### src/rtl/alu_writeback_ctrl.sv
// Writeback sequencer between the 16-bit ALU and the single-write-port register file.
// Optional forwarding outputs are enabled with ALU_WB_FWD_EN.
module alu_writeback_ctrl #(
    parameter int unsigned    AW     = 4,
    parameter logic [AW-1:0]  HI_REG = '0
) (
    input  logic          clk,
    input  logic          rst,
    input  logic          in_valid,
    output logic          in_ready,
    input  logic [2:0]    op,
    input  logic [AW-1:0] dest,
    input  logic [AW-1:0] src2,
    input  logic [15:0]   ylow,
    input  logic [15:0]   yhigh,
    input  logic          n_l,
    input  logic          z_l,
    output logic          rf_we,
    output logic [AW-1:0] rf_waddr,
    output logic [15:0]   rf_wdata,
    output logic          flag_n_l,
    output logic          flag_z_l,
    output logic          busy
`ifdef ALU_WB_FWD_EN
    ,
    output logic          fwd_valid,
    output logic [AW-1:0] fwd_addr,
    output logic [15:0]   fwd_data
`endif
);

    typedef enum logic [1:0] {StIdle, StWrLo, StWrHi} state_e;

    state_e        state_q;
    logic [2:0]    op_q;
    logic [AW-1:0] dest_q;
    logic [AW-1:0] src2_q;
    logic [15:0]   ylow_q;
    logic [15:0]   yhigh_q;
    logic          hi_pending;
    logic          accept;

    assign hi_pending = (op_q == 3'd2) || (op_q == 3'd3) || (op_q == 3'd4);
    // Holding registers free up while their last write is on the bus.
    assign in_ready   = (state_q == StIdle) || (state_q == StWrHi) ||
                        ((state_q == StWrLo) && !hi_pending);
    assign accept     = in_valid && in_ready;
    assign busy       = (state_q != StIdle);

    always_ff @(posedge clk) begin
        if (rst) begin
            state_q  <= StIdle;
            op_q     <= '0;
            dest_q   <= '0;
            src2_q   <= '0;
            ylow_q   <= '0;
            yhigh_q  <= '0;
            flag_n_l <= 1'b1;
            flag_z_l <= 1'b1;
        end else if (accept) begin
            state_q  <= StWrLo;
            op_q     <= op;
            dest_q   <= dest;
            src2_q   <= src2;
            ylow_q   <= ylow;
            yhigh_q  <= yhigh;
            flag_n_l <= n_l;
            flag_z_l <= z_l;
        end else if ((state_q == StWrLo) && hi_pending) begin
            state_q <= StWrHi;
        end else begin
            state_q <= StIdle;
        end
    end

    // Write port is driven from state and holding registers only.
    always_comb begin
        rf_we    = 1'b0;
        rf_waddr = '0;
        rf_wdata = '0;
        unique case (state_q)
            StWrLo: begin
                rf_we    = 1'b1;
                rf_waddr = dest_q;
                rf_wdata = ylow_q;
            end
            StWrHi: begin
                rf_we    = 1'b1;
                rf_waddr = (op_q == 3'd4) ? src2_q : HI_REG;
                rf_wdata = yhigh_q;
            end
            default: ;
        endcase
    end

`ifdef ALU_WB_FWD_EN
    assign fwd_valid = rf_we;
    assign fwd_addr  = rf_waddr;
    assign fwd_data  = rf_wdata;
`endif

endmodule

### config.mk
export PLATFORM = asap7
export DESIGN_NAME = alu_writeback_ctrl
export DESIGN_NICKNAME = d
export VERILOG_FILES = /design/src/rtl/alu_writeback_ctrl.sv
export SDC_FILE = /design/constraint.sdc
export NUM_CORES = 1
export LEC_CHECK = 0
export BUFFER_PORTS_ARGS = -buffer_cell BUFx2_ASAP7_75t_R
export CAP_MARGIN = 20
export CORE_MARGIN = 1
export CORE_UTILIZATION = 54
export CORNER = BC
export DETAILED_ROUTE_END_ITERATION = 8
export HOLD_SLACK_MARGIN = 8.0
export PLACE_DENSITY = 0.83
export SYNTH_ARGS = -nofsm -noshare
export SYNTH_HDL_FRONTEND = slang
export SYNTH_SLANG_ARGS = --single-unit
export TNS_END_PERCENT = 100
### constraint.sdc
# times in ps, capacitances in fF
create_clock -name clk -period 205 [get_ports clk]
set_input_delay 41 -clock clk [delete_from_list [all_inputs] [get_ports clk]]
set_output_delay 41 -clock clk [all_outputs]
set_load 5 [all_outputs]
### asap7_excerpts/config.mk
# Some lines of asap7/config.mk
# The design's config.mk overrides what is set with ?=.
export DONT_USE_CELLS          = *x1p*_ASAP7* *xp*_ASAP7*
export DONT_USE_CELLS          += SDF* ICG*
export IO_PLACER_H             ?= M4
export IO_PLACER_V             ?= M5
export MIN_ROUTING_LAYER       ?= M2
export MIN_CLK_ROUTING_LAYER   ?= M4
export MAX_ROUTING_LAYER       ?= M7
### asap7_excerpts/tech.lef
# Some lines of asap7/lef/asap7_tech_1x_201209.lef
LAYER M1
  TYPE ROUTING ;
  DIRECTION VERTICAL ;
  PITCH 0.036 ;
  WIDTH 0.018 ;
END M1
LAYER M2
  TYPE ROUTING ;
  DIRECTION HORIZONTAL ;
  WIDTH 0.018 ;
  PITCH 0.045 0.036 ;
END M2
LAYER M3
  TYPE ROUTING ;
  DIRECTION VERTICAL ;
  PITCH 0.036 ;
  WIDTH 0.018 ;
END M3
LAYER M4
  TYPE ROUTING ;
  DIRECTION HORIZONTAL ;
  PITCH 0.048 ;
  WIDTH 0.024 ;
END M4
LAYER M5
  TYPE ROUTING ;
  DIRECTION VERTICAL ;
  PITCH 0.048 ;
  WIDTH 0.024 ;
END M5
LAYER M6
  TYPE ROUTING ;
  DIRECTION HORIZONTAL ;
  PITCH 0.064 ;
  WIDTH 0.032 ;
END M6
LAYER M7
  TYPE ROUTING ;
  DIRECTION VERTICAL ;
  PITCH 0.064 ;
  WIDTH 0.032 ;
  TYPE ROUTING ;
  DIRECTION VERTICAL ;
END M7
# Some lines of asap7/lef/asap7sc7p5t_28_R_1x_220121a.lef
SITE asap7sc7p5t
  CLASS CORE ;
  SIZE 0.054 BY 0.270 ;
END asap7sc7p5t
### asap7_excerpts/setRC.tcl
# Some lines of asap7/setRC.tcl
# kohm/um and fF/um, for estimates until the routed wires are extracted.
set_layer_rc -layer M2 -resistance 4.62311E-02 -capacitance 1.84542E-01
set_layer_rc -layer M3 -resistance 3.63251E-02 -capacitance 1.53955E-01
set_layer_rc -layer M4 -resistance 2.03083E-02 -capacitance 1.89434E-01
set_layer_rc -layer M5 -resistance 1.93005E-02 -capacitance 1.71593E-01
set_layer_rc -layer M6 -resistance 1.18619E-02 -capacitance 1.76146E-01
set_layer_rc -layer M7 -resistance 1.25311E-02 -capacitance 1.47030E-01
set_wire_rc -signal -resistance 3.23151E-02 -capacitance 1.73323E-01
set_wire_rc -clock -resistance 5.13971E-02 -capacitance 1.44549E-01
### asap7_excerpts/cells.lib
/* An excerpt, not the whole library; the values are those that the flow read. Cells: for some kinds
   of gate, the type with the most instances after synthesis of run 1. It also covers part of the
   worst setup path after layout of run 1. Some of that path's arcs have their delay table, with
   only the index points near the path's slews and loads. Of an arc's conditions, only those that
   set its delay on the path are kept. The other tables are samples, cut to their first index
   points. Units and nominal conditions, the same in each file, are given once. Other cells,
   attributes and tables are omitted. */
/* asap7/lib/NLDM/asap7sc7p5t_AO_RVT_FF_nldm_211120.lib.gz */
library (asap7sc7p5t_AO_RVT_FF_nldm_211120) {
  delay_model : table_lookup;
  capacitive_load_unit (1,ff);
  leakage_power_unit : "1pW";
  time_unit : "1ps";
  voltage_unit : "1V";
  nom_temperature : 0;
  nom_voltage : 0.77;
  operating_conditions (PVT_0P77V_0C) {
    process : 1;
    temperature : 0;
    voltage : 0.77;
  }
  cell (AO221x1_ASAP7_75t_R) {
    area : 0.1458;
    leakage_power () {
      value : 77.6341;
    }
    pin (Y) {
      direction : output;
      function : "(A1 * A2) + (B1 * B2) + (C)";
      max_capacitance : 46.08;
    }
    pin (A1) {
      direction : input;
      capacitance : 0.524398;
      rise_capacitance : 0.51688;
      fall_capacitance : 0.524398;
    }
    pin (A2) {
      direction : input;
      capacitance : 0.490212;
      rise_capacitance : 0.487368;
      fall_capacitance : 0.490212;
    }
    pin (B1) {
      direction : input;
      capacitance : 0.570435;
      rise_capacitance : 0.570421;
      fall_capacitance : 0.570435;
    }
    pin (B2) {
      direction : input;
      capacitance : 0.537586;
      rise_capacitance : 0.537586;
      fall_capacitance : 0.532511;
    }
    pin (C) {
      direction : input;
      capacitance : 0.534412;
      rise_capacitance : 0.526688;
      fall_capacitance : 0.534412;
    }
  }
}
/* asap7/lib/NLDM/asap7sc7p5t_INVBUF_RVT_FF_nldm_220122.lib.gz */
library (asap7sc7p5t_INVBUF_RVT_FF_nldm_211120) {
  lu_table_template (delay_template_7x7_x1) {
    variable_1 : input_net_transition;
    variable_2 : total_output_net_capacitance;
  }
  cell (BUFx2_ASAP7_75t_R) {
    area : 0.0729;
    leakage_power () {
      value : 86.9786;
    }
    pin (Y) {
      direction : output;
      function : "A";
      max_capacitance : 92.16;
    }
    pin (A) {
      direction : input;
      capacitance : 0.577042;
      rise_capacitance : 0.577042;
      fall_capacitance : 0.576706;
    }
  }
  cell (BUFx3_ASAP7_75t_R) {
    area : 0.08748;
    pin (Y) {
      direction : output;
      function : "A";
      max_capacitance : 92.16;
      timing () {
        related_pin : "A";
        timing_sense : positive_unate;
        timing_type : combinational;
        cell_rise (delay_template_7x7_x1) {
          index_1 ("10, 20");
          index_2 ("1.44, 2.88, 5.76, 11.52");
          values ( \
            "13.1278, 14.7776, 17.6644, 22.9715", \
            "15.8255, 17.495, 20.3944, 25.6585" \
          );
        }
      }
    }
    pin (A) {
      direction : input;
      capacitance : 0.693513;
      rise_capacitance : 0.693366;
      fall_capacitance : 0.693513;
    }
  }
  cell (INVx1_ASAP7_75t_R) {
    area : 0.04374;
    leakage_power () {
      value : 32.6162;
    }
    pin (Y) {
      direction : output;
      function : "!A";
      max_capacitance : 46.08;
      timing () {
        related_pin : "A";
        timing_sense : negative_unate;
        timing_type : combinational;
        cell_fall (delay_template_7x7_x1) {
          index_1 ("5, 10, 20");
          index_2 ("1.44, 2.88");
          values ( \
            "6.37879, 9.72935", \
            "7.93671, 11.3697", \
            "10.1602, 14.3589" \
          );
        }
      }
    }
    pin (A) {
      direction : input;
      capacitance : 0.683716;
      rise_capacitance : 0.683678;
      fall_capacitance : 0.683716;
    }
  }
}
/* asap7/lib/NLDM/asap7sc7p5t_OA_RVT_FF_nldm_211120.lib.gz */
library (asap7sc7p5t_OA_RVT_FF_nldm_211120) {
  lu_table_template (delay_template_7x7_x1) {
    variable_1 : input_net_transition;
    variable_2 : total_output_net_capacitance;
  }
  cell (OA211x2_ASAP7_75t_R) {
    area : 0.11664;
    leakage_power () {
      value : 109.87;
    }
    pin (Y) {
      direction : output;
      function : "(A1 * B * C) + (A2 * B * C)";
      max_capacitance : 92.16;
    }
    pin (A1) {
      direction : input;
      capacitance : 0.541166;
      rise_capacitance : 0.536639;
      fall_capacitance : 0.541166;
    }
    pin (A2) {
      direction : input;
      capacitance : 0.570419;
      rise_capacitance : 0.570067;
      fall_capacitance : 0.570419;
    }
    pin (B) {
      direction : input;
      capacitance : 0.437017;
      rise_capacitance : 0.437017;
      fall_capacitance : 0.430291;
    }
    pin (C) {
      direction : input;
      capacitance : 0.447261;
      rise_capacitance : 0.447261;
      fall_capacitance : 0.439142;
    }
  }
  cell (OAI22x1_ASAP7_75t_R) {
    area : 0.1458;
    pin (Y) {
      direction : output;
      function : "(!A1 * !A2) + (!B1 * !B2)";
      max_capacitance : 46.08;
      timing () {
        related_pin : "B1";
        timing_sense : negative_unate;
        timing_type : combinational;
        when : "(A1 * A2 * !B2)";
        cell_rise (delay_template_7x7_x1) {
          index_1 ("10, 20, 40");
          index_2 ("0.72, 1.44, 2.88");
          values ( \
            "10.254, 12.1332, 15.8606", \
            "12.2839, 14.3653, 18.1812", \
            "15.2941, 17.7938, 22.257" \
          );
        }
      }
    }
    pin (A1) {
      direction : input;
      capacitance : 1.19764;
      rise_capacitance : 1.18129;
      fall_capacitance : 1.19764;
    }
    pin (A2) {
      direction : input;
      capacitance : 1.33519;
      rise_capacitance : 1.33519;
      fall_capacitance : 1.33423;
    }
    pin (B1) {
      direction : input;
      capacitance : 1.10439;
      rise_capacitance : 1.10301;
      fall_capacitance : 1.10439;
    }
    pin (B2) {
      direction : input;
      capacitance : 1.24926;
      rise_capacitance : 1.24926;
      fall_capacitance : 1.23281;
    }
  }
}
/* asap7/lib/NLDM/asap7sc7p5t_SIMPLE_RVT_FF_nldm_211120.lib.gz */
library (asap7sc7p5t_SIMPLE_RVT_FF_nldm_250407) {
  lu_table_template (delay_template_7x7) {
    variable_1 : input_net_transition;
    variable_2 : total_output_net_capacitance;
  }
  cell (OR2x6_ASAP7_75t_R) {
    area : 0.17496;
    pin (Y) {
      direction : output;
      function : "(A) + (B)";
      max_capacitance : 184.32;
      timing () {
        related_pin : "A";
        timing_sense : positive_unate;
        timing_type : combinational;
        cell_fall (delay_template_7x7) {
          index_1 ("10, 20");
          index_2 ("2.88, 5.76");
          values ( \
            "19.5916, 21.6089", \
            "22.7195, 24.7226" \
          );
        }
      }
    }
    pin (A) {
      direction : input;
      capacitance : 1.11296;
      rise_capacitance : 1.11296;
      fall_capacitance : 1.11205;
    }
    pin (B) {
      direction : input;
      capacitance : 1.10821;
      rise_capacitance : 1.08337;
      fall_capacitance : 1.10821;
    }
  }
  cell (OR3x2_ASAP7_75t_R) {
    area : 0.10206;
    pin (Y) {
      direction : output;
      function : "(A) + (B) + (C)";
      max_capacitance : 92.16;
      timing () {
        related_pin : "B";
        timing_sense : positive_unate;
        timing_type : combinational;
        cell_fall (delay_template_7x7) {
          index_1 ("10, 20");
          index_2 ("2.88, 5.76");
          values ( \
            "27.8852, 32.607", \
            "30.1221, 34.8466" \
          );
        }
      }
    }
    pin (A) {
      direction : input;
      capacitance : 0.654571;
      rise_capacitance : 0.654571;
      fall_capacitance : 0.653536;
    }
    pin (B) {
      direction : input;
      capacitance : 0.613134;
      rise_capacitance : 0.601292;
      fall_capacitance : 0.613134;
    }
    pin (C) {
      direction : input;
      capacitance : 0.643408;
      rise_capacitance : 0.630368;
      fall_capacitance : 0.643408;
    }
  }
}
/* asap7/lib/NLDM/asap7sc7p5t_SEQ_RVT_FF_nldm_220123.lib */
library (asap7sc7p5t_SEQ_RVT_FF_nldm_220123) {
  lu_table_template (delay_template_7x7) {
    variable_1 : input_net_transition;
    variable_2 : total_output_net_capacitance;
  }
  power_lut_template (passive_power_template_7x1) {
    variable_1 : input_transition_time;
  }
  cell (DFFHQNx1_ASAP7_75t_R) {
    area : 0.2916;
    leakage_power () {
      value : 150.698;
    }
    pin (QN) {
      direction : output;
      function : "IQN";
      max_capacitance : 46.08;
      timing () {
        related_pin : "CLK";
        timing_sense : non_unate;
        timing_type : rising_edge;
        cell_rise (delay_template_7x7) {
          index_1 ("20, 40, 80");
          index_2 ("1.44, 2.88");
          values ( \
            "41.225, 46.6707", \
            "44.9369, 50.3807", \
            "49.7606, 55.2055" \
          );
        }
      }
    }
    pin (CLK) {
      direction : input;
      capacitance : 0.52201;
      rise_capacitance : 0.517449;
      fall_capacitance : 0.52201;
      internal_power () {
        when : "(!D * !QN)";
        fall_power (passive_power_template_7x1) {
          index_1 ("5, 10");
          values ( \
            "0.729938, 0.724046" \
          );
        }
      }
    }
    pin (D) {
      direction : input;
      capacitance : 0.62135;
      rise_capacitance : 0.62135;
      fall_capacitance : 0.619256;
    }
    ff (IQN,IQNN) {
      clocked_on : "CLK";
      next_state : "!D";
    }
  }
}
Word-level counts from Yosys, hierarchy flattened --
Cells that the tools add are included.
Word-level totals: flip-flop bits (word level) 47, latch bits 0, memory bits (writable) 0, ROM bits 0, output and inout bits 25, word-level logic and storage cells 32, memories kept 0
Operators by class: add/sub/neg operators 0, $mul 0, div/mod/pow operators 0, magnitude comparators 0, eq/ne operators 5, shifts and indexed selects 0, multiplexer cells 6, bitwise logic cells 0, reductions and logical operators 12
Operators with widths (number):
- 16-bit case mux with 2 select lines | 1
- 4-bit case mux with 2 select lines | 1
- 3-bit by 2-bit equality test with 1-bit output (second input constant) | 2
- 1-bit logical OR | 4
- 4-bit two-way mux | 1
- 2-bit OR reduction | 2
- 3-bit equality test (second input constant) | 1
- 1-bit logical AND | 3
- 2-bit by 1-bit equality test with 1-bit output (second input constant) | 1
- 2-bit equality test (second input constant) | 1
- 2-bit logical NOT | 1
- 1-bit two-way mux | 2
- 2-bit two-way mux | 1
- 2-bit nonzero test | 1
- 1-bit logical NOT | 1

Longest topological paths before layout --
Gate-level depths: netlist of run 1.
depth after elaboration 8, depth in mapped cells 6

Worst setup path before layout of run 1 --
Ideal clock, no wire load.
path kind reg2out, start reg state_q[0], end out rf_wdata[10], arrival 161.0 ps, path slack 3.0 ps, cell stages (with the launch flop) 5, cell sequence DFFHQNx1 > BUFx2 > NAND2x1 > BUFx3 > OAI22x1
Between the ends: word-level cells in the longest chain between the ends 2, elaborated cells between the ends (all ways) 3, those cells by class 2 x eq/ne; 1 x mux
RTL lines:
- from (decl) | line 34 | state_e state_q;
- from (signal assigned) | line 52 | state_q <= StIdle;
- from (signal assigned) | line 61 | state_q <= StWrLo;
- from (signal assigned) | line 70 | state_q <= StWrHi;
- 2-bit equality test or 2-bit by 1-bit equality test with 1-bit output (tied branches) | line 81 | unique case (state_q)
- 16-bit case mux with 2 select lines (*) | line 81
- to (decl) | line 20 | output logic [15:0] rf_wdata,
Mark *: on every way between the ends. The rest lies on a longest branch, timed or not.

Final worst setup path of run 1 --
start reg op_q[1], end out rf_waddr[0]
Between the ends: word-level cells in the longest chain between the ends 3
RTL lines:
- from (decl) | line 35 | logic [2:0] op_q;
- from (signal assigned) | line 62 | op_q <= op;
- 3-bit equality test | line 89 | rf_waddr = (op_q == 3'd4) ? src2_q : HI_REG;
- 4-bit two-way mux | line 89
- 4-bit case mux with 2 select lines | line 81
- to (decl) | line 19 | output logic [AW-1:0] rf_waddr,
Every way passes these cells.

The excerpt's cells in the synthesized netlist of run 1 --
Cells by type:
- DFFHQNx1 | number 47, area 13.705 um2
- AO221x1 | number 45, area 6.561 um2
- INVx1 | number 45, area 1.968 um2
- OA211x2 | number 43, area 5.016 um2
- BUFx2 | number 22, area 1.604 um2
- OAI22x1 | number 20, area 2.916 um2
- BUFx3 | number 2, area 0.175 um2
- types not in the excerpt (12) | number 29, area 3.091 um2
- all cells | number 253, area 35.036 um2

Cell delays on the worst setup path of the routed design of run 1 --
With extracted wires. A load is pins plus wire; the timer also models wire resistance, so a delay can differ from the table's value at that load.
Launch: path kind reg2out, clock arrival at the launching flip-flop 41.4 ps
Arcs:
- DFFHQNx1 | arc CLK to QN, edge in and out rise to rise, input wire delay 0.0 ps, input transition 31.0 ps, fanout 2, output load 1.59 fF, arc delay 43.8 ps, output arrival 85.2 ps
- INVx1 | arc A to Y, edge in and out rise to fall, input wire delay 0.0 ps, input transition 18.2 ps, fanout 2, output load 1.59 fF, arc delay 10.1 ps, output arrival 95.4 ps
- OR3x2 | arc B to Y, edge in and out fall to fall, input wire delay 0.1 ps, input transition 12.5 ps, fanout 4, output load 3.72 fF, arc delay 29.7 ps, output arrival 125.2 ps
- OR2x6 | arc A to Y, edge in and out fall to fall, input wire delay 0.3 ps, input transition 16.5 ps, fanout 4, output load 5.49 fF, arc delay 23.0 ps, output arrival 148.5 ps
- OAI22x1 | arc B1 to Y, edge in and out fall to rise, input wire delay 1.3 ps, input transition 11.7 ps, fanout 1, output load 0.80 fF, arc delay 10.8 ps, output arrival 160.6 ps
- BUFx3 | arc A to Y, edge in and out rise to rise, input wire delay 0.1 ps, input transition 17.3 ps, fanout 1, output load 5.12 fF, arc delay 18.8 ps, output arrival 179.5 ps
End of the path: arrival 179.9 ps, data required time 164.0 ps, path slack -15.9 ps

==> results of run 1 <==
[cells in the mapped netlist (all sizes together)]
master / count
OR3: 1
OR2: 5
AOI22: 1
NOR2: 1
OA21: 3
OAI21: 1
AO221: 45
OA211: 43
AO21: 1
DFFHQN: 47
BUF: 32
INV: 46
NOR3: 1
NAND2: 6
OAI22: 20
[timing repair]
| action | in CTS | in global routing |
|---|---|---|
| setup endpoints to repair | 23 | 23 |
| setup buffers | 3 | 0 |
| cloned | 3 | 0 |
| resized for setup | 38 | 0 |
| pin swaps | 11 | 3 |
[registers in the layout (all words and copies together) (netlist names)]
register,count
state_q,2
flag_n_l,1
flag_z_l,1
dest_q,4
ylow_q,16
src2_q,4
yhigh_q,16
op_q,3
[metal layers]
metal | GRT usage (%) | vias up
M7 | 0 | -
M6 | 0 | 0
M5 | 3.06 | 0
M4 | 3.80 | 44
M3 | 18.5 | 310
M2 | 21.7 | 1458
M1 | - | 1088
[cells by family (layout without fill, tap and decap cells)]
family | count (synthesis) | in the layout
buf+inv | 78 | 148
compound gates | 114 | 114
flops | 47 | 47
simple gates | 14 | 14
[report_power, final]
group	switching [W]	total [W]	internal [W]
Clock	0.000114	0.000159	0.0000452
Combinational	0.000151	0.000309	0.000158
Sequential	0.0000335	0.000437	0.000404
Total	0.000298	0.000906	0.000607
[per-stage QoR]
step	instance area (µm²)	setup WS [ps]	utilization, %	std cells
3_3_place_gp	40.8	21.5	65.1	367
4_1_cts	42.9	-15.1	68.6	381
2_1_floorplan	35.0	3.02	-	253
6_report	42.9	-15.9	68.6	381
3_5_place_dp	40.8	19.7	65.1	367
5_1_grt	42.9	-22.2	68.6	381
[how the worst max path moves through the flow]
stage / startpoint / to / slack (ps) / cells after the start
after floorplan: state_q[0] / rf_wdata[10] / 3 / 4
after global placement: op_q[1] / rf_waddr[3] / 21 / 5
after detailed placement: op_q[1] / rf_waddr[2] / 20 / 5
after CTS: state_q[1] / rf_wdata[2] / -15 / 5
after global routing: state_q[1] / rf_wdata[9] / -22 / 5
final: op_q[1] / rf_waddr[0] / -16 / 5
[area by class of cell]
class,instances,share of cell area (%)
multi-input combinational,128,38.9
sequential,47,32.0
timing repair buffer,94,19.1
inverter,46,4.76
tap,58,3.94
clock buffer,6,1.02
clock inverter,2,0.340
==> results_dict.tcl, run 1 <==
set metrics [dict create \
    synth_comb_area_leader "compound AO/OA/AOI/OAI gates" \
    synthTopCellsByArea "DFFHQNx1 (39%), AO221x1 (19%), OA211x2 (14%), OAI22x1 (8.3%), INVx1 (5.6%)" \
    synth-xor-area-share_pct 0 \
    syn_inst 253 \
    crit_arrival_ps 180 \
    drv_cap 0 \
    max-vdd-ir-drop_mv 6.25 \
    cts.clk_slew.worst_paths_ps 31 \
    worstMarginPinSlew_ps 71.1 \
    die_x_um 10.1 \
    min_period_ps 221 \
    synth_compound_area_share_pct 43.2 \
    fin_nets 370 \
    cpPeakStageDelay_ps 44 \
    p_leak_nw 23.9 \
    place_congestion 0.516 \
    fmax_mhz 4530 \
    clock-sinks 47 \
    grt_usage_pct 9.65 \
    worstPathRequired_ps 164 \
    port_buffers 72 \
    synth_top_area_share_pct 39.1 \
    drt_iter0_drc 149 \
    setup_viol 23 \
    vias 2900 \
    core_area_um2 62.6 \
    wl_m3_um 366 \
    fin_skew_ps 4.18 \
    cts_root_buf "BUFx2" \
    regArea_um2 13.7 \
    holdWs_ps 11.0 \
    grt_overflow_total 0 \
    fin_tns_setup_ps -333 \
    start_util_pct 56.0 \
    crit_type "flip-flop to output pin" \
    cts_buffer_depth 2 \
    highest_layer "M5" \
    first_pass_iters 5 \
    layout_setup_ws_ps -15.9 \
    multi_input_area_um2 16.7 \
    timing.critical_path.buf_inv 2 \
    layout_commonest_cell "BUFx2" \
    rsz0062_at_grt "yes" \
    end_kind "output pin" \
    r2r_slack_ps 18 \
    rr_startpoint "state_q[1]" \
    outcome "complete, but fails checks" \
    grt_max_degree 47 \
    report.final.slew_viol_count 0 \
    cts_tree "built" \
    critical_path.slowest_cell "DFFHQNx1" \
    synth_fa_ha_area_share_pct 0 \
    grt_pass1_wl_um 1230 \
    relSlewSlack_pct 77.8 \
    period_share_pct 108 \
    cp-start-kind "flip-flop" \
    drc 0 \
    clk_latency_ps 41 \
    syn_avg_cell_area_um2 0.138 \
    drive_above_1_share_pct 48.9 \
    cp_top_family "simple AND/OR/NAND/NOR gates" \
    layout_common_cells "BUFx2 (57), DFFHQNx1 (46), AO221x1 (45)" \
    syn2layout_area_growth_pct 22.5 \
    synth_top_area_cell "DFFHQNx1" \
    die_y_um 10.1 \
    io_pins 73 \
    syn_area_um2 35.0 \
    ys_ff_latch 47 \
    final_antenna_net_count 0 \
    wl_m2_um 258 \
    p_total_w 0.000906 \
    yosysSeqAreaShare_pct 39.1 \
    wl_per_cell_um 2.06 \
    routed_wl_um 785 \
    via_per_inst 7.61 \
    cts_buffers 5 \
    r2r_end "ylow_q[8]" \
    wl_m4_um 126 \
    hold_buffers 0 \
    hold_end "state_q[1]" \
    violations "negative setup slack" \
    reg2reg_depth 4 \
    hold_start "rst" \
    antenna_cells 0 \
    power_density_nw_per_um2 21100 \
    fp.dieArea_um2 101 \
    syn_nets 301 \
    grt_pass1_vias 2632 \
    hp-class "input pin to flip-flop" \
    synth.distinct_cells 19 \
    yosysWarnings 1 \
    n_fill_cell 319 \
    cp_max_fo 4 \
    rows 29 \
    worstPathCellList "INVx1, OR3x2, OR2x6, OAI22x1, BUFx3" \
    hold_violations 0 \
    cts_max_level 2 \
    synth-simple-area-share_pct 3.70 \
    hpwl_um 522 \
    hold_path_depth 2 \
]
Note: power is estimated with default switching activity, not from simulation.
==> run 2, diff against run 1 <==
--- a/config.mk
+++ b/config.mk
@@ -5,6 +5,7 @@
 export SDC_FILE = /design/constraint.sdc
 export NUM_CORES = 1
 export LEC_CHECK = 0
+export ABC_AREA = 1
 export BUFFER_PORTS_ARGS = -buffer_cell BUFx2_ASAP7_75t_R
 export CAP_MARGIN = 20
 export CORE_MARGIN = 1
@@ -12,7 +13,7 @@
 export CORNER = BC
 export DETAILED_ROUTE_END_ITERATION = 8
 export HOLD_SLACK_MARGIN = 8.0
-export PLACE_DENSITY = 0.83
+export PLACE_DENSITY = 0.82
 export SYNTH_ARGS = -nofsm -noshare
 export SYNTH_HDL_FRONTEND = slang
 export SYNTH_SLANG_ARGS = --single-unit
==> run 2 against run 1 <==
The flow still finishes with violations (negative setup slack); register-to-register slack worse by 13 ps; clock skew about the same; area after synthesis up 9.5%; die area up 7.6%; hold slack better by 2.0 ps; maximum frequency up 3.2%; final cell count up 12%; non-clock buffer count up 1; synthesized cell count up 14%; combinational power down 43%; utilization up 0.48 points; largest cell class unchanged; largest power group unchanged.
==> results_dict.tcl, run 2 <==
set metrics [dict create \
    period_share_pct 104 \
    drv_cap 0 \
    grt_pass1_wl_um 1180 \
    syn2layout_area_growth_pct 22.0 \
    cts_tree "built" \
    clk_latency_ps 41 \
    wl_per_cell_um 1.68 \
    first_pass_iters 4 \
    grt_overflow_total 0 \
    clock-sinks 47 \
    core_area_um2 67.8 \
    synth_top_area_share_pct 35.7 \
    synth.distinct_cells 19 \
    cts_buffers 5 \
    fin_skew_ps 4.21 \
    worstPathRequired_ps 164 \
    fin_tns_setup_ps -145 \
    layout_common_cells "BUFx2 (57), NAND3x1 (47), DFFHQNx1 (47)" \
    min_period_ps 214 \
    ys_ff_latch 47 \
    rows 30 \
    violations "negative setup slack" \
    outcome "complete, but fails checks" \
    rsz0062_at_grt "yes" \
    end_kind "output pin" \
    grt_max_degree 33 \
    hold_buffers 0 \
    yosysWarnings 1 \
    hpwl_um 515 \
    cp_max_fo 8 \
    worstMarginPinSlew_ps 79.8 \
    postPlaceCellArea_um2 44.8 \
    async_flop_share_pct 0 \
    crit_type "flip-flop to output pin" \
    report.final.slew_viol_count 0 \
    setup_viol 21 \
    power_density_nw_per_um2 15400 \
    cts_buffer_depth 2 \
    antenna_cells 0 \
    drive_above_1_share_pct 30.4 \
    fmax_mhz 4670 \
    drc 0 \
    syn_nets 337 \
    via_per_inst 6.17 \
    die_y_um 10.4 \
    p_leak_nw 28.2 \
    grt_pass1_vias 2706 \
    wl_m3_um 333 \
    hold_violations 0 \
    io_pins 73 \
    syn_area_um2 38.4 \
    start_util_pct 56.6 \
    final_antenna_net_count 0 \
    synth_top_area_cell "DFFHQNx1" \
    grt_usage_pct 8.32 \
    drt_iter0_drc 61 \
    cp-start-kind "flip-flop" \
    wl_m4_um 66 \
    relSlewSlack_pct 75.1 \
    hp-class "input pin to flip-flop" \
    syn_inst 289 \
    yosys-top-cells-count "DFFHQNx1 (47), INVx1 (47), NAND3x1 (47)" \
    routed_wl_um 720 \
    layout_commonest_cell "BUFx2" \
    synthFlopType "DFFHQNx1" \
    wl_m2_um 275 \
    n_fill_cell 353 \
    syn_avg_cell_area_um2 0.133 \
    crit_arrival_ps 173 \
    fp.dieArea_um2 109 \
    max-vdd-ir-drop_mv 3.82 \
    synthTopCellsByArea "DFFHQNx1 (36%), NAND3x1 (20%), AOI21x1 (13%), NAND2x1 (10%), AO22x1 (5.5%)" \
    cts_max_level 2 \
    cts.clk_slew.worst_paths_ps 29 \
    port_buffers 72 \
    layout_setup_ws_ps -9.12 \
    yosysSeqAreaShare_pct 35.7 \
    place_congestion 0.513 \
    cts_root_buf "BUFx2" \
    fin_area_um2 46.8 \
    die_x_um 10.4 \
    top_regs "yhigh_q x16, ylow_q x16" \
    vias 2642 \
    fin_nets 415 \
]
[run 2: cell count changes in the layout (fill, tap and decap cells not counted), sizes merged, moves of 4 or more]
cell / before / now
AO22: 0 / 16
AO221: 45 / 0
AO32: 0 / 4
AOI21: 0 / 44
NAND2: 6 / 45
NAND3: 0 / 47
NOR2: 1 / 5
OA211: 43 / 0
OAI22: 20 / 0
OR2: 5 / 1
[run 2: cells by family (layout without fill, tap and decap cells)]
logic type             after synthesis  in the layout  share of synthesized area, %
AO/OA/AOI/OAI                       70             70                          21.7
AND/OR/NAND/NOR                    100            100                          31.9
buffers and inverters               72            151                          10.7
flip-flops                          47             47                          35.7
[run 2: where the power goes]
group / switching (W) / total (W) / internal, W / leakage, nW
Combinational: 0.000108 / 0.000177 / 0.0000689 / 20.2
Clock: 0.000109 / 0.000172 / 0.0000628 / 0.435
Sequential: 0.00000714 / 0.000374 / 0.000367 / 7.57
[run 2: metal layers]
metal,vias up,track usage [%],part of all wire (%)
M7,-,0,0
M6,0,0,0
M5,0,3.61,6.1
M4,43,3.25,9.2
M3,166,16.0,46
M2,1341,17.9,38
M1,1092,-,-
[run 2: worst paths after layout]
path              start           to  slack [ps]  depth (start not counted)
max          state_q[0]  rf_waddr[3]          -9                          5
max reg2reg     op_q[2]      op_q[2]           5                          7
min                 rst   yhigh_q[3]          13                          2
min reg2reg    flag_z_l     flag_z_l          44                          3
[run 2: through the flow]
stage,util [%],hold slack (ps),total power [W],cells,setup WS (ps)
2_1_floorplan,-,45.8,0.000515,289,26.3
3_5_place_dp,66.1,42.8,0.000556,411,19.5
5_1_grt,69.1,11.3,0.000742,428,-16.7
6_report,69.1,13.0,0.000723,428,-9.12
3_3_place_gp,66.1,42.0,0.000555,411,20.8
4_1_cts,68.2,12.7,0.000722,426,-9.77
[run 2: worst max-delay path, stage by stage (launching register included)]
cell and delay, ps:
DFFHQNx1 50, INVx2 13, NOR2x2 12, BUFx6f 16
AO32x1 23, BUFx3 17
[run 2: area by class of cell]
| class | count | area [µm²] | area share (%) |
|---|---|---|---|
| inverter | 48 | 2.14 | 4.58 |
| timing repair buffer | 95 | 7.80 | 16.7 |
| tap | 60 | 1.75 | 3.74 |
| sequential | 47 | 13.7 | 29.3 |
| multi-input combinational | 170 | 20.7 | 44.3 |
| clock buffer | 8 | 0.671 | 1.43 |
[run 2: what timing repair did]
item | 4_1_cts | 5_1_grt
gates resized for setup | 8 | 20
cloned | 1 | 0
setup buffers | 6 | 2
setup endpoints to repair | 22 | 22
pin swaps | 3 | 2
==> run 3, diff against run 2 <==
--- a/config.mk
+++ b/config.mk
@@ -13,7 +13,7 @@
 export CORNER = BC
 export DETAILED_ROUTE_END_ITERATION = 8
 export HOLD_SLACK_MARGIN = 8.0
-export PLACE_DENSITY = 0.82
+export PLACE_DENSITY = 0.85
 export SYNTH_ARGS = -nofsm -noshare
 export SYNTH_HDL_FRONTEND = slang
 export SYNTH_SLANG_ARGS = --single-unit
==> run 3 against run 2 <==
The run still ends with negative setup slack unresolved; clock skew shrank 0.90 ps; final cell count did not move; routed wire length increased by 1.7%; count of clock-buffer cells in the layout is the same; hold slack better by 2.8 ps; worst setup slack worse by 1.6 ps; clock power is 10% higher; non-clock buffer count did not move; utilization increased by 0.65 points; cell area is 0.93% higher; first-iteration DRC count increased by 16%.
==> results_dict.tcl, run 3 (synthesis results as in run 2) <==
set metrics [dict create \
    outcome "complete, but fails checks" \
    violations "negative setup slack" \
    multi_input_area_um2 20.7 \
    final_antenna_net_count 0 \
    p_sw_w 0.000226 \
    fp.dieArea_um2 109 \
    p_clk_share_pct 25.5 \
    p_leak_nw 28.7 \
    pwr-share-seq_pct 50.3 \
    pwr-share-comb_pct 24.2 \
    cts_root_buf "BUFx2" \
    wl_m3_um 340 \
    place_congestion 0.526 \
    start_util_pct 56.6 \
    hpwl_um 539 \
    max-vdd-ir-drop_mv 5.24 \
    cts_max_level 2 \
    crit_arrival_ps 175 \
    grt_usage_pct 8.53 \
    grt_overflow_total 0 \
    fmax_mhz 4640 \
    layout_common_cells "BUFx2 (57), NAND3x1 (47), DFFHQNx1 (46)" \
    vias 2725 \
    hold_violations 0 \
    cp-start-kind "flip-flop" \
    instances_no_fill 428 \
    via_per_inst 6.37 \
    worstMarginPinSlew_ps 80.8 \
    top_regs "yhigh_q x16, ylow_q x16" \
    grt_max_degree 30 \
    wl_m4_um 82 \
    p_total_w 0.000744 \
    drv_cap 0 \
    fin_skew_ps 3.30 \
    grt_pass1_wl_um 1220 \
    n_fill_cell 344 \
    holdWs_ps 15.8 \
    port_buffers 72 \
    fin_tns_setup_ps -155 \
    placedCellCount 412 \
    relSlewSlack_pct 74.7 \
    wl_per_cell_um 1.71 \
    die_x_um 10.4 \
    cell_internal_pwr_w 0.000517 \
    report.final.slew_viol_count 0 \
    worstPathRequired_ps 164 \
    first_pass_iters 2 \
    end_kind "output pin" \
    min_period_ps 216 \
    rows 30 \
    fin_nets 415 \
    netSwitchingFraction_pct 30.4 \
    syn2layout_area_growth_pct 23.1 \
    regArea_um2 13.7 \
    drt_iter0_drc 71 \
    drive_above_1_share_pct 31.0 \
    period_share_pct 105 \
    cts_buffer_depth 2 \
    rsz0062_at_grt "yes" \
    power_density_nw_per_um2 15700 \
    cts_buffers 5 \
    core_area_um2 67.8 \
    routed_wl_um 732 \
    io_pins 73 \
    layout_commonest_cell "BUFx2" \
    cts.clk_slew.worst_paths_ps 32 \
    pre_cts_ws_ps 18.3 \
    cts_tree "built" \
    clock-sinks 47 \
    die_y_um 10.4 \
    hold_buffers 0 \
    setup_viol 21 \
    clk_latency_ps 40 \
    layout_setup_ws_ps -10.7 \
    drc 0 \
    crit_type "flip-flop to output pin" \
    antenna_cells 0 \
    hp-class "input pin to flip-flop" \
    wl_m2_um 279 \
    grt_pass1_vias 2680 \
    cp_max_fo 5 \
]
[run 3: cell types whose count changed in the layout (fill, tap and decap cells not counted), moves of 2 or more]
cell and delta:
BUFx3 -6, BUFx4f -2, BUFx6f +7, AO22x1 -3, AO22x2 +3
[run 3: routing by layer]
layer	vias up	share of wire (%)	GRT usage (%)
M1	1092	-	-
M2	1437	38	19.6
M3	162	46	16.2
M4	34	11	3.33
M5	0	4.1	2.54
M6	0	0	0
M7	-	0	0
[run 3: critical path, stage by stage, from the launching register on]
cell	delay, ps
DFFHQNx2	52
INVx2	12
NOR2x2	11
BUFx3	17
AO32x1	24
BUFx3	18
[run 3: cell type report]
type                       instances  area share [%]
multi-input combinational        170            43.8
inverter                          48            4.54
timing repair buffer              95            17.4
tap                               60            3.70
clock buffer                       8            1.57
sequential                        47            29.0
[run 3: worst paths after layout]
path               from           to  slack (ps)  depth (start not counted)
min reg2reg    flag_n_l     flag_n_l          44                          3
min            ylow[15]   ylow_q[15]          16                          3
max          state_q[1]  rf_waddr[2]         -11                          5
max reg2reg  state_q[1]   yhigh_q[1]           7                          8
[run 3: stage by stage]
| stage | area [µm²] | util [%] |
|---|---|---|
| 6_report | 47.3 | 69.7 |
| 5_1_grt | 47.3 | 69.7 |
| 4_1_cts | 47.0 | 69.3 |
| 3_5_place_dp | 45.1 | 66.5 |
| 3_3_place_gp | 45.1 | 66.5 |
| 2_1_floorplan | 38.4 | - |
[run 3: what timing repair did]
action | in CTS | in global routing
gates cloned | 1 | 0
setup buffers | 6 | 1
setup endpoints to repair | 22 | 21
pin swaps | 1 | 0
resized for setup | 32 | 7
[run 3: power by group through the flow]
stage | clock network [W] | registers (W) | logic [W]
global route | 0.000197 | 0.000375 | 0.000188
floorplan | 0 | 0.000387 | 0.000128
detailed placement | 0 | 0.000387 | 0.000172
CTS | 0.000190 | 0.000374 | 0.000179
finish | 0.000190 | 0.000374 | 0.000180
global placement | 0 | 0.000387 | 0.000170
